`config.mk`:
```
export PLATFORM = ihp-sg13g2
export DESIGN_NAME = hc595_chain_drv
export DESIGN_NICKNAME = d
export VERILOG_FILES = /design/src/rtl/hc595_chain_drv.sv
export SDC_FILE = /design/constraint.sdc
export NUM_CORES = 1
export LEC_CHECK = 0
export BUFFER_PORTS_ARGS = -buffer_cell sg13g2_buf_2
export CAP_MARGIN = 15
export CORE_MARGIN = 30
export CORE_UTILIZATION = 25
export DETAILED_ROUTE_END_ITERATION = 12
export MAX_ROUTING_LAYER = Metal4
export RECOVER_POWER = 100
export SKIP_LAST_GASP = 1
export SYNTH_ARGS = -nofsm -noshare
export SYNTH_HDL_FRONTEND = slang
export SYNTH_SLANG_ARGS = --single-unit
```
`constraint.sdc`:
```
create_clock -name sys_clk -period 2.12 [get_ports sys_clk]
set_input_delay 0.636 -clock sys_clk [delete_from_list [all_inputs] [get_ports sys_clk]]
set_output_delay 0.636 -clock sys_clk [all_outputs]
set_load 0.02 [all_outputs]
```
`src/rtl/hc595_chain_drv.sv`:
```
// Serial driver for a daisy-chain of 74HC595 shift registers: takes a word over
// valid/ready, shifts it out on ds/shcp at a programmable rate, then pulses stcp.
module hc595_chain_drv #(
    parameter int DATA_W    = 14,
    parameter int CLK_DIV   = 4,
    parameter int MSB_FIRST = 1
) (
    input  logic              sys_clk,
    input  logic              sys_rst,
    input  logic [DATA_W-1:0] data_in,
    input  logic              data_valid,
    output logic              data_ready,
    input  logic              out_en,
    output logic              busy,
    output logic              done,
    output logic              ds,
    output logic              shcp,
    output logic              stcp,
    output logic              oe_n
);
    localparam int HALF  = CLK_DIV / 2;
    localparam int DIV_W = $clog2(CLK_DIV);
    localparam int BIT_W = (DATA_W > 1) ? $clog2(DATA_W) : 1;

    localparam logic [DIV_W-1:0] DIV_LAST = DIV_W'(CLK_DIV - 1);
    localparam logic [DIV_W-1:0] DIV_HALF = DIV_W'(HALF);
    localparam logic [DIV_W-1:0] LAT_LAST = DIV_W'(HALF - 1);
    localparam logic [BIT_W-1:0] BIT_LAST = BIT_W'(DATA_W - 1);

    typedef enum logic [1:0] {IDLE, SHIFT, LATCH} state_t;

    state_t              state_q, state_d;
    logic [DIV_W-1:0]    div_q, div_d;
    logic [BIT_W-1:0]    bit_q, bit_d;
    logic [DATA_W-1:0]   sr_q, sr_d;
    logic                armed_q, armed_d;
    logic                data_ready_q, data_ready_d;
    logic                busy_q, busy_d;
    logic                done_q, done_d;
    logic                ds_q, ds_d;
    logic                shcp_q, shcp_d;
    logic                stcp_q, stcp_d;
    logic                oe_n_q, oe_n_d;

    always_comb begin
        state_d = state_q;
        div_d   = div_q;
        bit_d   = bit_q;
        sr_d    = sr_q;
        armed_d = armed_q | done_q;

        case (state_q)
            IDLE: begin
                if (data_valid && data_ready_q) begin
                    state_d = SHIFT;
                    div_d   = '0;
                    bit_d   = '0;
                    sr_d    = data_in;
                end
            end
            SHIFT: begin
                if (div_q == DIV_LAST) begin
                    div_d = '0;
                    if (bit_q == BIT_LAST) begin
                        state_d = LATCH;
                        bit_d   = '0;
                    end else begin
                        bit_d = bit_q + 1'b1;
                        sr_d  = (MSB_FIRST != 0) ? (sr_q << 1) : (sr_q >> 1);
                    end
                end else begin
                    div_d = div_q + 1'b1;
                end
            end
            LATCH: begin
                if (div_q == LAT_LAST) begin
                    state_d = IDLE;
                    div_d   = '0;
                end else begin
                    div_d = div_q + 1'b1;
                end
            end
            default: begin
                state_d = IDLE;
                div_d   = '0;
                bit_d   = '0;
            end
        endcase

        // Outputs are decoded from the next state so every pin comes straight off a flop.
        data_ready_d = (state_d == IDLE);
        busy_d       = (state_d != IDLE);
        ds_d         = (state_d == SHIFT) &&
                       ((MSB_FIRST != 0) ? sr_d[DATA_W-1] : sr_d[0]);
        shcp_d       = (state_d == SHIFT) && (div_d >= DIV_HALF);
        stcp_d       = (state_d == LATCH);
        done_d       = (state_d == LATCH) && (div_d == LAT_LAST);
        // Outputs stay blanked until the chain has been loaded once.
        oe_n_d       = (armed_q || done_q) ? ~out_en : 1'b1;
    end

    always_ff @(posedge sys_clk or posedge sys_rst) begin
        if (sys_rst) begin
            state_q      <= IDLE;
            div_q        <= '0;
            bit_q        <= '0;
            sr_q         <= '0;
            armed_q      <= 1'b0;
            data_ready_q <= 1'b0;
            busy_q       <= 1'b0;
            done_q       <= 1'b0;
            ds_q         <= 1'b0;
            shcp_q       <= 1'b0;
            stcp_q       <= 1'b0;
            oe_n_q       <= 1'b1;
        end else begin
            state_q      <= state_d;
            div_q        <= div_d;
            bit_q        <= bit_d;
            sr_q         <= sr_d;
            armed_q      <= armed_d;
            data_ready_q <= data_ready_d;
            busy_q       <= busy_d;
            done_q       <= done_d;
            ds_q         <= ds_d;
            shcp_q       <= shcp_d;
            stcp_q       <= stcp_d;
            oe_n_q       <= oe_n_d;
        end
    end

    assign data_ready = data_ready_q;
    assign busy       = busy_q;
    assign done       = done_q;
    assign ds         = ds_q;
    assign shcp       = shcp_q;
    assign stcp       = stcp_q;
    assign oe_n       = oe_n_q;
endmodule

```
## Word-level counts from Yosys, hierarchy flattened

Index checks and enable logic that the tools add are counted.

- $add $sub $neg: 2
- Order comparisons: 1
- Equality and inequality tests: 11
- Mux-type cells: 18
- Bitwise logic cells: 3
- Reductions and logical operators: 11

Operator list:

| cell | count |
|---|---|
| 14-bit two-way mux | 3 |
| 14-bit case mux with 2 select lines | 1 |
| 2-bit two-way mux | 7 |
| 4-bit two-way mux | 3 |
| 2-bit case mux with 3 select lines | 2 |
| 4-bit case mux with 3 select lines | 1 |
| 2-bit by 1-bit equality test with 1-bit output, second input constant | 4 |
| 2-bit equality test, second input constant | 3 |
| 2-bit != test, second input constant | 3 |
| 4-bit by 1-bit adder with 4-bit output, second input constant | 1 |
| 4-bit equality test, second input constant | 1 |
| 1-bit logical AND | 4 |
| 2-bit zero test | 2 |
| 4-bit AND reduction | 1 |
| 2-bit nonzero test | 2 |
| 3-bit AND reduction | 1 |
| 2-bit by 1-bit adder with 2-bit output, second input constant | 1 |
| 2-bit >= comparator, second input constant | 1 |
| 1-bit NOT | 2 |
| 1-bit logical OR | 1 |
| 1-bit two-way mux | 1 |
| 1-bit OR | 1 |

- Register bits after elaboration: 30
- Output and inout bits: 7
- Logic and storage cells: 59

## Longest topological paths before layout

- Depth after elaboration: 6
- Depth in mapped cells: 7
- Depth with buffers taken out: 5

## Worst setup path after synthesis

OpenSTA, ideal clock, no wires.

- Path type: input-to-reg
- From: in data_valid
- To: reg sr_q[0]
- Data arrival time: 1.209 ns
- Data required time: 1.993 ns
- Slack: 0.784 ns
- Stages: 5
- Path buffers: 1
- Path through: nand2_1 nor3_2 buf_2 nand2_1 o21ai_1

- Longest elaborated chain between the ends: 3

RTL lines:

| element | RTL line | source |
|---|---|---|
| start: declaration | 11 | `input logic data_valid,` |
| 1-bit logical AND | 54 | `if (data_valid && data_ready_q) begin` |
| 2-bit != test (no source line) | - |  |
| 4-bit AND reduction (no source line) | - |  |
| end signal: assignment | 120 | `sr_q <= sr_d;` |
| end: declaration | 35 | `logic [DATA_W-1:0] sr_q, sr_d;` |

Every way passes these cells.
A chain may end at the register's enable or synchronous reset.

## Final worst setup path

- From: in data_valid
- To: reg sr_q[8]

Same word-level chain as after synthesis.

==> impl_metrics.env <==
export IMPL_syn_cell_area_um2=2362
export IMPL_grt_pass1_wl_um=7063
export IMPL_io_pins=25
export IMPL_p_int_mw=0.8961
export IMPL_drt_first_pass_iters=4
export IMPL_die_w_um=157.2
export IMPL_dp_cells=162
export IMPL_period_minus_slack_ns=1.499
export IMPL_cp_arrival_ns=1.59
export IMPL_finClkSkew_ns=0.004341
export IMPL_reg2reg_depth=7
export IMPL_status="completed"
export IMPL_maxCapViolCount=0
export IMPL_postSynthAreaPerCell_um2=17.90
export IMPL_viasPerCell=5.770
export IMPL_cts_tree="done"
export IMPL_cts_resized_gates=0
export IMPL_core_um2=9163
export IMPL_clk_pin_slew_ns=0.04
export IMPL_comb_power_share_pct=1.8
export IMPL_fanout_violations=0
export IMPL_grt_max_degree=9
export IMPL_startpoint_type="input pin"
export IMPL_fp_dieH_um=157.2
export IMPL_syn_num_nets=150
export IMPL_vias=1004
export IMPL_vdd_drop_max_mv=2.504
export IMPL_drcViolationCount=0
export IMPL_relSlewSlack_pct=86.26
export IMPL_clockPowerShare_pct=27.9
export IMPL_taps=0
export IMPL_tightest_slew_ns=0.3446
export IMPL_drive_above_1_share_pct=14.94
export IMPL_slew_violations=0
export IMPL_pwr_share_seq_pct=70.2
export IMPL_power_switching_mw=0.1406
export IMPL_grt_usage_pct=3.759
export IMPL_worst_setup_path_end_kind="register"
export IMPL_sw_frac_of_total_pct=13.55
export IMPL_crit_path_frequent_cell="nand2_1"
export IMPL_cts_hold_buf=0
export IMPL_gp_congestion=0.5906
export IMPL_wl_um=4417
export IMPL_total_power_mw=1.037
export IMPL_postSynthCellCount=132
export IMPL_routedWlPerCell_um=25.39
export IMPL_wl_metal3_um=1773
export IMPL_crit_path_cell_trace="buf_2 -> nand2_1 -> nor3_1 -> a21oi_1 -> buf_1 -> nand2_1 -> nand2_1"
export IMPL_nets=191
export IMPL_clk_latency_ns=0.22
export IMPL_grt_ovfl_total=0
export IMPL_hold_viol_final=0
export IMPL_yosys_warnings=1
export IMPL_slowest_stage="nor3_1"
export IMPL_grt_pass1_vias=1100
export IMPL_setup_viol=0
export IMPL_post_route_period_util_pct=70.71
export IMPL_io_buffers=24
export IMPL_cts_buffer_depth=2
export IMPL_setup_tns_ns=0
export IMPL_dieArea_um2=24710
export IMPL_max_freq_mhz=667.1
export IMPL_power_per_cell_area_nw_per_um2=384.9
export IMPL_fin_hold_ws_ns=0.2886
export IMPL_wl_metal2_um=2591
export IMPL_critPathKind="input pin to register"
export IMPL_leakage_nw=408.7
export IMPL_clkSinkCount=29
export IMPL_rows=25
export IMPL_post_cts_setup_buffers=0
export IMPL_yosysSeqAreaShare_pct=60.15
export IMPL_hpwl_um=3379
export IMPL_final_cell_count_no_fill=174
export IMPL_grt_setup_unrepaired="no"
export IMPL_hold_depth=2
export IMPL_numCtsBuffers=9
export IMPL_ys_ff_latch=29
export IMPL_antenna_found_initial=0
export IMPL_metal4WireLength_um=52
export IMPL_start_util_pct=25.78
export IMPL_crit_fanout=8
export IMPL_area_delta_synth_final_pct=14.06
export IMPL_final_common_cell="nand2_1"
export IMPL_drt_first_iter_violations=58
export IMPL_post_synth_num_cell_types=24
export IMPL_insertedDiodeCount=0
export IMPL_cp_required_ns=2.22
export IMPL_h_tree_depth=3
export IMPL_layout_common_cells="nand2_1 (37), dfrbpq_1 (29), buf_2 (17), buf_1 (17), a22oi_1 (14)"
export IMPL_drtAntennaViolNets=0
export IMPL_cts_root_buf="buf_4"
export IMPL_cpPeakStageDelay_ns=0.28
export IMPL_hp_class="register to register"
[area by class of cell]
| cell class | count | area, µm² |
|---|---|---|
| clock buffers | 9 | 130.6 |
| clock inverters | 3 | 16.33 |
| fillers | 640 | 6468 |
| inverters | 7 | 38.10 |
| multi-input cells | 92 | 811.0 |
| flip-flops and latches | 29 | 1421 |
| repair buffers | 34 | 277.6 |
[synth_stat cells (all sizes together)]
library cell	count	share of area (%)
nor2b	2	0.92
and2	2	0.77
a22oi	14	6.4
nor4	1	0.46
nand2b	5	2.2
o21ai	10	3.8
buf	4	2.6
inv	7	1.6
or2	2	0.77
dfrbpq	29	60
nor3	3	1.5
nand3b	2	1.1
mux2	1	0.77
nor2	4	1.4
nand2	37	11
a21oi	7	3.1
or3	2	1.1
[routing by layer]
metal   vias up  share of wire (%)  global-route usage [%]
Metal4        0                1.2                       0
Metal2      434                 59                   7.335
Metal3       14                 40                   3.900
Metal5        -                  0                       -
Metal1      556                  -                       -
[power groups by stage]
stage | clock network, mW | registers [mW] | logic (mW)
CTS | 0.299 | 0.728 | 0.0196
detailed placement | 0 | 0.736 | 0.0194
finish | 0.290 | 0.728 | 0.0192
global route | 0.322 | 0.727 | 0.0209
floorplan | 0 | 0.736 | 0.00511
global placement | 0 | 0.736 | 0.0194
[path summary, 6_finish.rpt]
path | startpoint | endpoint | slack [ns]
setup reg to reg | state_q[0] | bit_q[1] | 0.62
hold reg to reg | sr_q[5] | sr_q[5] | 0.29
min in group asynchronous | sys_rst | ds | 0.73
max in group asynchronous | sys_rst | sr_q[8] | 0.97
setup / recovery | data_valid | sr_q[8] | 0.62
hold / removal | sr_q[5] | sr_q[5] | 0.29
[logic make-up (layout without fill, tap and decap cells)]
group / count (synthesis) / count (layout) / share of synthesized area [%]
flip-flops: 29 / 29 / 60.15
buffers and inverters: 11 / 53 / 4.225
AND/OR/NAND/NOR: 60 / 60 / 21.43
multiplexers: 1 / 1 / 0.7682
AO/OA/AOI/OAI: 31 / 31 / 13.42
[worst max-delay path: cells and delay by family]
| kind | cells | cell delay (ns) |
|---|---|---|
| AND/OR/NAND/NOR | 4 | 0.51 |
| AO/OA/AOI/OAI | 1 | 0.21 |
| buffers and inverters | 2 | 0.24 |
[flip-flops by register name, summed over array words and instances (netlist names)]
name and flops:
sr_q 14, bit_q 4, div_q 2, state_q 2, armed_q 1, busy 1
data_ready 1, done 1, ds 1, oe_n 1, shcp 1
[through the flow]
step | worst slack (ns) | util (%) | instance area, µm²
floorplan | 0.7756 | - | 2362
global placement | 0.5721 | 28.28 | 2591
detailed placement | 0.5517 | 28.28 | 2591
CTS | 0.7833 | 29.88 | 2738
global route | 0.4484 | 29.41 | 2694
finish | 0.6210 | 29.41 | 2694
Power figures use the tool's default switching activity.
